$ cat src/rtl/unidade_controle_multiciclo_if.sv
// Control-unit bundle: opcode/input-valid toward the FSM, datapath controls back.
interface unidade_controle_multiciclo_if #(
    parameter int OPCODE_W = 6,
    parameter int SINAL_W  = 6
);
    logic [OPCODE_W-1:0] OpCode;
    logic                Entrada_Valida;
    logic [1:0]          Reg_Dst;
    logic                ALU_Op;
    logic                Mem_Read;
    logic                Mem_Write;
    logic                Mem_To_Reg;
    logic                Reg_Write;
    logic                ALU_Src;
    logic                PC_Src;
    logic                Print;
    logic                Jump_Register;
    logic [1:0]          Entrada;
    logic                Esperar_Entrada;
    logic [SINAL_W-1:0]  Sinal;
    logic                PC_Write;
    logic                PC_Write_Cond;
    logic                IR_Write;
    logic [2:0]          Estado;
    logic                Erro_Opcode;

    modport slave (
        input  OpCode, Entrada_Valida,
        output Reg_Dst, ALU_Op, Mem_Read, Mem_Write, Mem_To_Reg, Reg_Write,
               ALU_Src, PC_Src, Print, Jump_Register, Entrada, Esperar_Entrada,
               Sinal, PC_Write, PC_Write_Cond, IR_Write, Estado, Erro_Opcode
    );

    modport master (
        output OpCode, Entrada_Valida,
        input  Reg_Dst, ALU_Op, Mem_Read, Mem_Write, Mem_To_Reg, Reg_Write,
               ALU_Src, PC_Src, Print, Jump_Register, Entrada, Esperar_Entrada,
               Sinal, PC_Write, PC_Write_Cond, IR_Write, Estado, Erro_Opcode
    );
endinterface

$ cat src/rtl/unidade_controle_multiciclo.sv
// Multicycle Moore control unit: fetch/decode/execute/memory/writeback/wait.
module unidade_controle_multiciclo #(
    parameter int OPCODE_W = 6,
    parameter int SINAL_W  = 6,
    parameter int MEM_LAT  = 1
) (
    input  logic                          Clock,
    input  logic                          Reset,
    unidade_controle_multiciclo_if.slave  bus
);
    typedef enum logic [2:0] {
        BUSCA      = 3'd0,
        DECODIFICA = 3'd1,
        EXECUTA    = 3'd2,
        MEMORIA    = 3'd3,
        ESCRITA    = 3'd4,
        ESPERA     = 3'd5
    } estado_t;

    typedef logic [OPCODE_W-1:0] op_t;
    localparam op_t OP_R    = op_t'(6'h00);
    localparam op_t OP_ADDI = op_t'(6'h01);
    localparam op_t OP_SUBI = op_t'(6'h02);
    localparam op_t OP_LW   = op_t'(6'h03);
    localparam op_t OP_SW   = op_t'(6'h04);
    localparam op_t OP_BEQ  = op_t'(6'h05);
    localparam op_t OP_BNE  = op_t'(6'h06);
    localparam op_t OP_J    = op_t'(6'h07);
    localparam op_t OP_JI   = op_t'(6'h08);
    localparam op_t OP_JR   = op_t'(6'h09);
    localparam op_t OP_OUT  = op_t'(6'h0A);
    localparam op_t OP_IN   = op_t'(6'h0B);
    localparam op_t OP_JAL  = op_t'(6'h0C);
    localparam op_t OP_WAIT = op_t'(6'h0D);
    localparam op_t OP_LI   = op_t'(6'h3F);
    localparam logic [3:0] CNT_LOAD = 4'(MEM_LAT - 1);

    estado_t      state_q, state_d;
    op_t          op_q, op_d;
    logic [3:0]   cnt_q, cnt_d;
    logic         erro_q, erro_d;

    logic [1:0]         reg_dst, entrada;
    logic [SINAL_W-1:0] sinal;
    logic alu_op, alu_src, mem_read, mem_write, mem_to_reg, reg_write;
    logic pc_src, pc_write, pc_write_cond, ir_write, print, jump_reg, esperar;

    always_ff @(posedge Clock or posedge Reset) begin
        if (Reset) begin
            state_q <= BUSCA;
            op_q    <= '0;
            cnt_q   <= '0;
            erro_q  <= 1'b0;
        end else begin
            state_q <= state_d;
            op_q    <= op_d;
            cnt_q   <= cnt_d;
            erro_q  <= erro_d;
        end
    end

    always_comb begin
        state_d       = state_q;
        op_d          = op_q;
        cnt_d         = cnt_q;
        erro_d        = erro_q;
        reg_dst       = 2'b00;
        entrada       = 2'b00;
        sinal         = '0;
        alu_op        = 1'b0;
        alu_src       = 1'b0;
        mem_read      = 1'b0;
        mem_write     = 1'b0;
        mem_to_reg    = 1'b0;
        reg_write     = 1'b0;
        pc_src        = 1'b0;
        pc_write      = 1'b0;
        pc_write_cond = 1'b0;
        ir_write      = 1'b0;
        print         = 1'b0;
        jump_reg      = 1'b0;
        esperar       = 1'b0;

        // ALU/destination selects stay stable from EXECUTA through writeback
        if (state_q == EXECUTA || state_q == MEMORIA || state_q == ESCRITA) begin
            case (op_q)
                OP_R:         begin alu_op = 1'b1; reg_dst = 2'b01; end
                OP_ADDI:      alu_src = 1'b1;
                OP_SUBI:      begin alu_src = 1'b1; sinal = SINAL_W'(6'h01); end
                OP_LW, OP_SW: alu_src = 1'b1;
                OP_BEQ:       sinal = SINAL_W'(6'h21);
                OP_BNE:       sinal = SINAL_W'(6'h23);
                OP_JI:        sinal = SINAL_W'(6'h01);
                OP_JAL:       begin sinal = SINAL_W'(6'h20); reg_dst = 2'b10; entrada = 2'b10; end
                OP_LI:        reg_dst = 2'b01;
                OP_IN:        entrada = 2'b01;
                default:      ;
            endcase
        end

        case (state_q)
            BUSCA: begin
                // Reset holds the fetch strobes low even though the state is BUSCA
                ir_write = ~Reset;
                pc_write = ~Reset;
                state_d  = DECODIFICA;
            end
            DECODIFICA: begin
                op_d = bus.OpCode;
                if (bus.OpCode == OP_WAIT)
                    state_d = ESPERA;
                else if (bus.OpCode < OP_WAIT || bus.OpCode == OP_LI)
                    state_d = EXECUTA;
                else begin
                    state_d = BUSCA;
                    erro_d  = 1'b1;
                end
            end
            EXECUTA: begin
                state_d = BUSCA;
                case (op_q)
                    OP_LW, OP_SW: begin state_d = MEMORIA; cnt_d = CNT_LOAD; end
                    OP_R, OP_ADDI, OP_SUBI, OP_IN, OP_LI: state_d = ESCRITA;
                    OP_BEQ, OP_BNE: begin pc_src = 1'b1; pc_write_cond = 1'b1; end
                    OP_J, OP_JI:    begin pc_src = 1'b1; pc_write = 1'b1; end
                    OP_JR:          begin jump_reg = 1'b1; pc_write = 1'b1; end
                    OP_JAL:         begin pc_src = 1'b1; pc_write = 1'b1; reg_write = 1'b1; end
                    OP_OUT:         print = 1'b1;
                    default: ;
                endcase
            end
            MEMORIA: begin
                mem_read  = (op_q == OP_LW);
                mem_write = (op_q != OP_LW);
                if (cnt_q == 4'd0)
                    state_d = (op_q == OP_LW) ? ESCRITA : BUSCA;
                else
                    cnt_d = cnt_q - 4'd1;
            end
            ESCRITA: begin
                reg_write  = 1'b1;
                mem_to_reg = (op_q == OP_LW);
                state_d    = BUSCA;
            end
            ESPERA: begin
                esperar = 1'b1;
                if (bus.Entrada_Valida)
                    state_d = BUSCA;
            end
            default: state_d = BUSCA;
        endcase
    end

    assign bus.Reg_Dst         = reg_dst;
    assign bus.ALU_Op          = alu_op;
    assign bus.Mem_Read        = mem_read;
    assign bus.Mem_Write       = mem_write;
    assign bus.Mem_To_Reg      = mem_to_reg;
    assign bus.Reg_Write       = reg_write;
    assign bus.ALU_Src         = alu_src;
    assign bus.PC_Src          = pc_src;
    assign bus.Print           = print;
    assign bus.Jump_Register   = jump_reg;
    assign bus.Entrada         = entrada;
    assign bus.Esperar_Entrada = esperar;
    assign bus.Sinal           = sinal;
    assign bus.PC_Write        = pc_write;
    assign bus.PC_Write_Cond   = pc_write_cond;
    assign bus.IR_Write        = ir_write;
    assign bus.Estado          = state_q;
    assign bus.Erro_Opcode     = erro_q;
endmodule

$ cat src/flat_wrapper.sv
// flat-port wrapper written by rule: the top's interface ports become plain ports
module unidade_controle_multiciclo_flat 
#(
    parameter int OPCODE_W = 6,
    parameter int SINAL_W  = 6,
    parameter int MEM_LAT  = 1
)
  (Clock, Reset, bus_OpCode, bus_Entrada_Valida, bus_Reg_Dst, bus_ALU_Op, bus_Mem_Read, bus_Mem_Write, bus_Mem_To_Reg, bus_Reg_Write, bus_ALU_Src, bus_PC_Src, bus_Print, bus_Jump_Register, bus_Entrada, bus_Esperar_Entrada, bus_Sinal, bus_PC_Write, bus_PC_Write_Cond, bus_IR_Write, bus_Estado, bus_Erro_Opcode);
  unidade_controle_multiciclo_if #(.OPCODE_W(OPCODE_W), .SINAL_W(SINAL_W)) bus_i ();
  input  logic Clock;
  input  logic Reset;
  input wire logic [$bits(bus_i.OpCode)-1:0] bus_OpCode;
  input wire logic [$bits(bus_i.Entrada_Valida)-1:0] bus_Entrada_Valida;
  output wire logic [$bits(bus_i.Reg_Dst)-1:0] bus_Reg_Dst;
  output wire logic [$bits(bus_i.ALU_Op)-1:0] bus_ALU_Op;
  output wire logic [$bits(bus_i.Mem_Read)-1:0] bus_Mem_Read;
  output wire logic [$bits(bus_i.Mem_Write)-1:0] bus_Mem_Write;
  output wire logic [$bits(bus_i.Mem_To_Reg)-1:0] bus_Mem_To_Reg;
  output wire logic [$bits(bus_i.Reg_Write)-1:0] bus_Reg_Write;
  output wire logic [$bits(bus_i.ALU_Src)-1:0] bus_ALU_Src;
  output wire logic [$bits(bus_i.PC_Src)-1:0] bus_PC_Src;
  output wire logic [$bits(bus_i.Print)-1:0] bus_Print;
  output wire logic [$bits(bus_i.Jump_Register)-1:0] bus_Jump_Register;
  output wire logic [$bits(bus_i.Entrada)-1:0] bus_Entrada;
  output wire logic [$bits(bus_i.Esperar_Entrada)-1:0] bus_Esperar_Entrada;
  output wire logic [$bits(bus_i.Sinal)-1:0] bus_Sinal;
  output wire logic [$bits(bus_i.PC_Write)-1:0] bus_PC_Write;
  output wire logic [$bits(bus_i.PC_Write_Cond)-1:0] bus_PC_Write_Cond;
  output wire logic [$bits(bus_i.IR_Write)-1:0] bus_IR_Write;
  output wire logic [$bits(bus_i.Estado)-1:0] bus_Estado;
  output wire logic [$bits(bus_i.Erro_Opcode)-1:0] bus_Erro_Opcode;
  assign bus_i.OpCode = bus_OpCode;
  assign bus_i.Entrada_Valida = bus_Entrada_Valida;
  assign bus_Reg_Dst = bus_i.Reg_Dst;
  assign bus_ALU_Op = bus_i.ALU_Op;
  assign bus_Mem_Read = bus_i.Mem_Read;
  assign bus_Mem_Write = bus_i.Mem_Write;
  assign bus_Mem_To_Reg = bus_i.Mem_To_Reg;
  assign bus_Reg_Write = bus_i.Reg_Write;
  assign bus_ALU_Src = bus_i.ALU_Src;
  assign bus_PC_Src = bus_i.PC_Src;
  assign bus_Print = bus_i.Print;
  assign bus_Jump_Register = bus_i.Jump_Register;
  assign bus_Entrada = bus_i.Entrada;
  assign bus_Esperar_Entrada = bus_i.Esperar_Entrada;
  assign bus_Sinal = bus_i.Sinal;
  assign bus_PC_Write = bus_i.PC_Write;
  assign bus_PC_Write_Cond = bus_i.PC_Write_Cond;
  assign bus_IR_Write = bus_i.IR_Write;
  assign bus_Estado = bus_i.Estado;
  assign bus_Erro_Opcode = bus_i.Erro_Opcode;
  unidade_controle_multiciclo #(.OPCODE_W(OPCODE_W), .SINAL_W(SINAL_W), .MEM_LAT(MEM_LAT)) u_core (.Clock(Clock), .Reset(Reset), .bus(bus_i));
endmodule
$ cat config.mk
export PLATFORM = asap7
export DESIGN_NAME = unidade_controle_multiciclo_flat
export DESIGN_NICKNAME = d
export VERILOG_FILES = /design/src/rtl/unidade_controle_multiciclo_if.sv /design/src/rtl/unidade_controle_multiciclo.sv /design/src/flat_wrapper.sv
export SDC_FILE = /design/constraint.sdc
export NUM_CORES = 1
export LEC_CHECK = 0
export BUFFER_PORTS_ARGS = -buffer_cell BUFx2_ASAP7_75t_R
export CORE_ASPECT_RATIO = 1.4
export CORE_MARGIN = 1.5
export CORE_UTILIZATION = 50
export CORNER = TC
export CTS_BUF_LIST = BUFx2_ASAP7_75t_R
export CTS_CLUSTER_DIAMETER = 50
export DETAILED_ROUTE_END_ITERATION = 16
export PLACE_DENSITY = 0.88
export SETUP_SLACK_MARGIN = 40.0
export SLEW_MARGIN = 40
export SYNTH_ARGS = -nofsm -noshare
export SYNTH_HDL_FRONTEND = slang
export SYNTH_SLANG_ARGS = --single-unit
$ cat constraint.sdc
# times in ps, capacitances in fF
create_clock -name Clock -period 315 [get_ports Clock]
set_clock_uncertainty 15 [all_clocks]
set_input_delay 31.5 -clock Clock [delete_from_list [all_inputs] [get_ports Clock]]
set_output_delay 31.5 -clock Clock [all_outputs]
set_load 2 [all_outputs]
==> results of run 1 <==
worst max path at each step:
| stage | end | slack, ps |
|---|---|---|
| 2_1_floorplan | bus_ALU_Src | 55 |
| 3_3_place_gp | bus_ALU_Src | 30 |
| 3_5_place_dp | bus_PC_Write | 24 |
| 4_1_cts | bus_ALU_Src | 6 |
| 5_1_grt | bus_Sinal[0] | -3 |
| 6_report | bus_ALU_Src | 3 |
cell type report:
cell class | count | share of cell area
Sequential cell | 14 | 0.196
Clock buffer | 3 | 0.00806
Timing Repair Buffer | 85 | 0.300
Inverter | 16 | 0.0290
Tap cell | 50 | 0.0537
Multi-Input combinational cell | 100 | 0.386
Tie cell | 17 | 0.0274
power breakdown:
part | leakage [uW] | switching (uW) | internal (uW)
Clock | 0.000205 | 15.4 | 9.88
Sequential | 0.00236 | 14.3 | 65.3
Combinational | 0.0263 | 142 | 157
Total | 0.0289 | 172 | 232
through the flow:
step / TNS, ps / instances / total power (uW)
after floorplan: 0 / 158 / 249
after global placement: 0 / 237 / 263
after detailed placement: 0 / 237 / 267
after CTS: 0 / 275 / 379
after global routing: -5.31 / 285 / 413
final: 0 / 285 / 403
tightest hold or removal path, cell delays in order:
cell and delay [ps]:
BUFx2 15, BUFx2 17, INVx1 10, BUFx3 31
cells in the final DEF (no fill, tap or decap):
cell / n
BUFx3: 45
BUFx2: 25
BUFx6f: 17
DFFASRHQNx1: 14
TIEHIx1: 14
AND3x1: 13
INVx1: 11
AO21x1: 10
NAND2x1: 9
OA21x2: 9
AND2x2: 7
NOR2x1: 6
AND4x1: 6
AND2x4: 6
OR3x1: 5
INVx2: 4
OA211x2: 4
OR2x2: 3
TIELOx1: 3
NAND2x2: 2
NOR2x2: 2
OR4x1: 2
AO21x2: 2
AOI21x1: 2
AO32x1: 2
AND5x1: 2
INVx3: 1
OR3x2: 1
NAND3x2: 1
OAI21x1: 1
AO221x1: 1
AND4x2: 1
AO22x2: 1
AND3x4: 1
XOR2x2: 1
BUFx4f: 1
sequential cells by signal, indices dropped and copies added (netlist names):
name                    count
u_core.cnt_q                4
u_core.bus.Erro_Opcode      1
u_core.op_q                 6
u_core.bus.Estado           3
routing by layer:
| metal | share of wire | up-vias | track usage |
|---|---|---|---|
| M7 | 0 | - | 0 |
| M6 | 0 | 0 | 0 |
| M5 | 0.034 | 0 | 0.0219 |
| M4 | 0.10 | 20 | 0.0169 |
| M3 | 0.58 | 141 | 0.175 |
| M2 | 0.28 | 921 | 0.133 |
| M1 | - | 654 | - |
cell families (layout without fill, tap and decap cells):
group / count (synthesis) / in the layout / synth area share
simple gates: 67 / 67 / 0.374
compound gates: 32 / 32 / 0.193
buf+inv: 27 / 104 / 0.108
flops: 14 / 14 / 0.311
other cells: 2 / 17 / 0.00513
xor+xnor: 1 / 1 / 0.00940
timing repair:
item	in CTS	in global routing
hold endpoints to repair	19	1
setup endpoints to repair	21	21
cloned	1	0
setup buffers	28	9
hold buffers	6	1
pin swaps	20	13
resized for setup	37	15
==> impl_metrics.ini, run 1 <==
[run_status]
status = complete, no violations

[floorplan]
die_height_um = 9.91
die_area_sq_um = 78.6
rows = 25
core_sq_um = 33.2
die-width_um = 7.94
start_util = 0.514
pin_count = 36

[cells_and_area]
multi_input_area_sq_um = 10.5
design_area_sq_um = 27.1
seq_area_sq_um = 5.31
syn2layout_area_growth_pct = 59.1
fin_nets = 246
insertedDiodeCount = 0
fill_cells = 134
post-route-util = 0.818
drive_gt1_frac = 0.570

[critical_path]
r2r_cells = 9
startpoint = u_core.bus.Estado[1]
cp_top_family = flip-flops
endpoint_kind = output pin
rr_startpoint = u_core.bus.Estado[2]
r2r_end = u_core.cnt_q[2]
critPathKind = flip-flop to output pin
critPathSlowestCell = DFFASRHQNx1
crit_buf_inv = 2
cp.depth = 6
critPathArrivalTime_ps = 266
crit_chain = INVx2 -> AND2x4 -> AO21x2 -> AND3x1 -> OA211x2 -> BUFx6f
slowest_delay_ps = 74
cp-start-kind = flip-flop
regToRegSetupSlack_ps = 18
crit_required_ps = 269
critPathMaxFanout = 4

[synthesis]
yosysUniqueCellTypes = 30
yosysWarnings = 1
netlist_top_cells_area = DFFASRHQNx1 31%, AND3x1 7.2%, AND2x2 6.7%
synth_top_area_share = 0.311
synthCells = 143
synth_seq_cells = 14
synth_area_per_cell_sq_um = 0.119
syn-cell-area_sq_um = 17.1
synth_flop_cell = DFFASRHQNx1
synth_commonest_cells = 14 x AND3x1, 14 x DFFASRHQNx1, 13 x AND2x2, 12 x AO21x1, 12 x INVx1
yosysTopAreaCell = DFFASRHQNx1
ys_seq_area_frac = 0.311
async_reset_ff_frac = 1.00

[drt]
wl_m2_um = 140
via_count = 1736
wl_m3_um = 286
wl_m4_um = 50
first_pass_iters = 2
postRouteAntennaNets = 0
drtIter0Drc = 45
routed_wl_um = 494
wl_per_cell_um = 1.73
via_per_inst = 6.09
drc = 0

[hold_path]
hp-class = input port to async pin

[timing]
setup_slack_ps = 2.66
fin_hold_ws_ps = 15.5
maxSlewViolCount = 0
fmax_ghz = 3.20
min_period_ps = 312
setup_viol = 0
tightest_slew_ps = 54.2
slew-limit-headroom = 0.831
rsz0062_at_grt = true
period_share = 0.992
hold_viol = 0

[placed_design]
dp_slack_ps = 23.5
globalplace.congestion = 0.493
dp_hpwl_um = 315
placed_area_sq_um = 21.1
portBuffers = 32

[clock_tree]
clk_pin_slew_ps = 24
cts-root-buf = BUFx2
h-tree-depth = 1
cts_buffer_depth = 2
clkLatencyLatePin_ps = 41
numCtsBuffers = 3
clock_sinks = 14
cts_tree = built

[global_routing]
grt_pass1_vias = 1595
track_usage = 0.0732
grt_pass1_wl_um = 746
overflow = 0
grt_max_degree = 15

[power_and_ir_drop]
p_per_area_nw_per_um2 = 14900
ir_drop_mv = 6.37
p_leak_uw = 0.0289

[run]
cap_viol_max_count = 0
No activity file was read; power rests on OpenSTA's default activity.
==> inputs of run 2 (changes only) <==
ABC_AREA = 1   (was default)
PLACE_DENSITY = 0.87   (was 0.88)
==> run 2 against run 1 <==
- the flow now finishes with violations (negative setup slack)
- die area rose by 11%
- maximum frequency shrank 3.3%
- sequential power grew 3.9%
- routed wire length fell by 2.0%
- cell count up 6.3%
- critical path depth unchanged
- worst hold slack got worse by 5.2 ps
- clock-buffer cell count did not move
- first-iteration DRC count fell by 89%
- clock power grew 11%
- non-clock buffer count fell by 8
- utilization down 6.0 points
==> impl_metrics.ini, run 2 <==
[run_status]
status = finished with violations
violations = negative setup slack

[global_routing]
track_usage = 0.0628
grt_max_degree = 15
overflow = 0
grt_pass1_vias = 1622
grt_pass1_wl_um = 716

[floorplan]
die_height_um = 10.5
core_sq_um = 38.6
die-width_um = 8.32
die_area_sq_um = 87.0
rows = 27
start_util = 0.514
pin_count = 36

[synthesis]
yosysTopAreaCell = DFFASRHQNx1
synth_commonest_cells = 26 x NOR2x1, 16 x OAI21x1, 14 x DFFASRHQNx1, 14 x NAND2x1, 11 x INVx1
synth.most_common_cell = NOR2x1
synth_seq_cells = 14
synth_flop_cell = DFFASRHQNx1
yosysWarnings = 1
synthCells = 162
synth_comb_area_leader = simple AND/OR/NAND/NOR gates
synth_area_per_cell_sq_um = 0.122
synth_xor_area_frac = 0.00808
ys_seq_area_frac = 0.267
async_reset_ff_frac = 1.00
syn-cell-area_sq_um = 19.8
yosysUniqueCellTypes = 30
synthAdderAreaFrac = 0
synth_top_area_share = 0.267
synth-simple-area-share = 0.436
netlist_top_cells_area = DFFASRHQNx1 27%, NOR2x1 11%, OAI21x1 9.4%
synth_compound_area_frac = 0.187

[critical_path]
crit_chain = AND2x2 -> BUFx3 -> NAND3x1 -> AND3x1 -> NOR2x1 -> BUFx3
endpoint_kind = output pin
crit_buf_inv = 2
crit_top_cell = BUFx3
cp_top_family = simple AND/OR/NAND/NOR gates
cp-start-kind = flip-flop
regToRegSetupSlack_ps = 14
crit_required_ps = 269
critPathSlowestCell = DFFASRHQNx1
slowest_delay_ps = 82
critPathKind = flip-flop to output pin
critPathArrivalTime_ps = 276
critPathMaxFanout = 4

[clock_tree]
clk_pin_slew_ps = 27
cts_tree = built
clock_sinks = 14
cts_buffer_depth = 2
h-tree-depth = 1
clkLatencyLatePin_ps = 43
cts-root-buf = BUFx2
numCtsBuffers = 3

[power_and_ir_drop]
p_comb_frac = 0.742
switching_power_uw = 206
power_frac_seq = 0.193
ir_drop_mv = 6.94
intPower_uw = 223
p_per_area_nw_per_um2 = 14700
pwr-share-clk = 0.066
p_leak_uw = 0.0278
switching_share = 0.480

[cells_and_area]
fill_cells = 173
post-route-util = 0.758
insertedDiodeCount = 0
final_cells = 303
layout_common_cells = 38 x BUFx3, 29 x BUFx2, 23 x NOR2x1, 16 x OAI21x1
largest_register = u_core.op_q
syn2layout_area_growth_pct = 47.3
fin_nets = 259
largest_reg_flops = 6
final_common_cell = BUFx3
drive_gt1_frac = 0.498

[drt]
drc = 0
via_count = 1685
wl_per_cell_um = 1.60
first_pass_iters = 2
routed_wl_um = 484
drtIter0Drc = 5
postRouteAntennaNets = 0
via_per_inst = 5.56

[timing]
min_period_ps = 323
hold_viol = 0
tightest_slew_ps = 118
period_share = 1.02
fmax_ghz = 3.10
slew-limit-headroom = 0.633
maxSlewViolCount = 0
rsz0062_at_grt = true
setup_slack_ps = -7.85
setup_viol = 2

[placed_design]
portBuffers = 32
globalplace.congestion = 0.507
dp_hpwl_um = 325
dp_slack_ps = 32.0
place_inst = 257

[run]
cap_viol_max_count = 0

[hold_path]
hp-class = input port to flip-flop
==> run 2: cell types whose count changed after synthesis, sizes merged, moves of 5 or more <==
cell / change
AND3: -5
AND4: -6
NAND2: +7
NOR2: +21
OA21: -6
OAI21: +15
==> run 2: power groups by stage <==
| stage | clock (uW) | combinational [uW] | sequential, uW |
|---|---|---|---|
| finish | 28.1 | 318 | 82.7 |
| global route | 30.1 | 329 | 83.8 |
| CTS | 28.3 | 276 | 86.0 |
| detailed placement | 0 | 197 | 99.7 |
| global placement | 0 | 196 | 99.4 |
| floorplan | 0 | 194 | 84.7 |
==> run 2: per-layer routing <==
layer  up-vias  wire length [um]  GRT usage
M1         672                 -          -
M2         910               151      0.114
M3          83               279      0.150
M4          20                35     0.0162
M5           0                17     0.0187
M6           0                 0          0
M7           -                 0          0
==> run 2: worst register-to-register path, stage by stage (launching register included) <==
cell	delay, ps
DFFASRHQNx1	71
BUFx3	28
NAND2x2	11
NOR2x2	24
NAND2x2	18
BUFx6f	23
BUFx6f	18
BUFx6f	15
AOI21x1	30
OAI21x1	19
OAI21x1	10
==> run 2: cell families (layout without fill, tap and decap cells) <==
group | after synthesis | count (layout)
compound gates | 34 | 34
xor+xnor | 1 | 1
buf+inv | 29 | 101
flops | 14 | 14
other cells | 2 | 17
simple gates | 82 | 82
==> run 2: worst paths after layout <==
check / start / endpoint / cells after the start
setup / recovery: u_core.op_q[5] / bus_ALU_Src / 6
max in group asynchronous: Reset / u_core.bus.Estado[2] / 3
min in group asynchronous: Reset / u_core.cnt_q[0] / 3
hold reg to reg: u_core.cnt_q[3] / u_core.cnt_q[3] / 1
hold / removal: bus_OpCode[3] / u_core.op_q[3] / 3
setup reg to reg: u_core.op_q[2] / u_core.cnt_q[1] / 10
==> run 2: stage by stage <==
| step | TNS, ps | hold WS (ps) | area (sq um) | total power, uW |
|---|---|---|---|---|
| after floorplan | 0 | 24.1 | 20.6 | 279 |
| after global placement | 0 | 44.8 | 23.9 | 295 |
| after detailed placement | 0 | 44.4 | 23.9 | 297 |
| after CTS | -2.46 | 10.2 | 27.9 | 390 |
| after global routing | -60.8 | 10.7 | 29.2 | 443 |
| final | -7.85 | 10.3 | 29.2 | 429 |
==> run 2: layout make-up <==
cell class / count / area, sq um / area share
repair buffers: 77 / 7.12 / 0.243
well taps: 54 / 1.57 / 0.0539
clock inverters: 1 / 0.0583 / 0.00200
inverters: 20 / 1.12 / 0.0384
clock buffers: 3 / 0.219 / 0.00748
multi-input cells: 117 / 13.1 / 0.448
flip-flops and latches: 14 / 5.31 / 0.182
tie cells: 17 / 0.744 / 0.0254
==> run 2: repair_timing <==
action	in CTS	in global routing
pin swaps	11	11
hold buffers	7	0
resized for setup	22	10
setup endpoints to repair	23	24
hold endpoints to repair	7	0
setup buffers	25	10
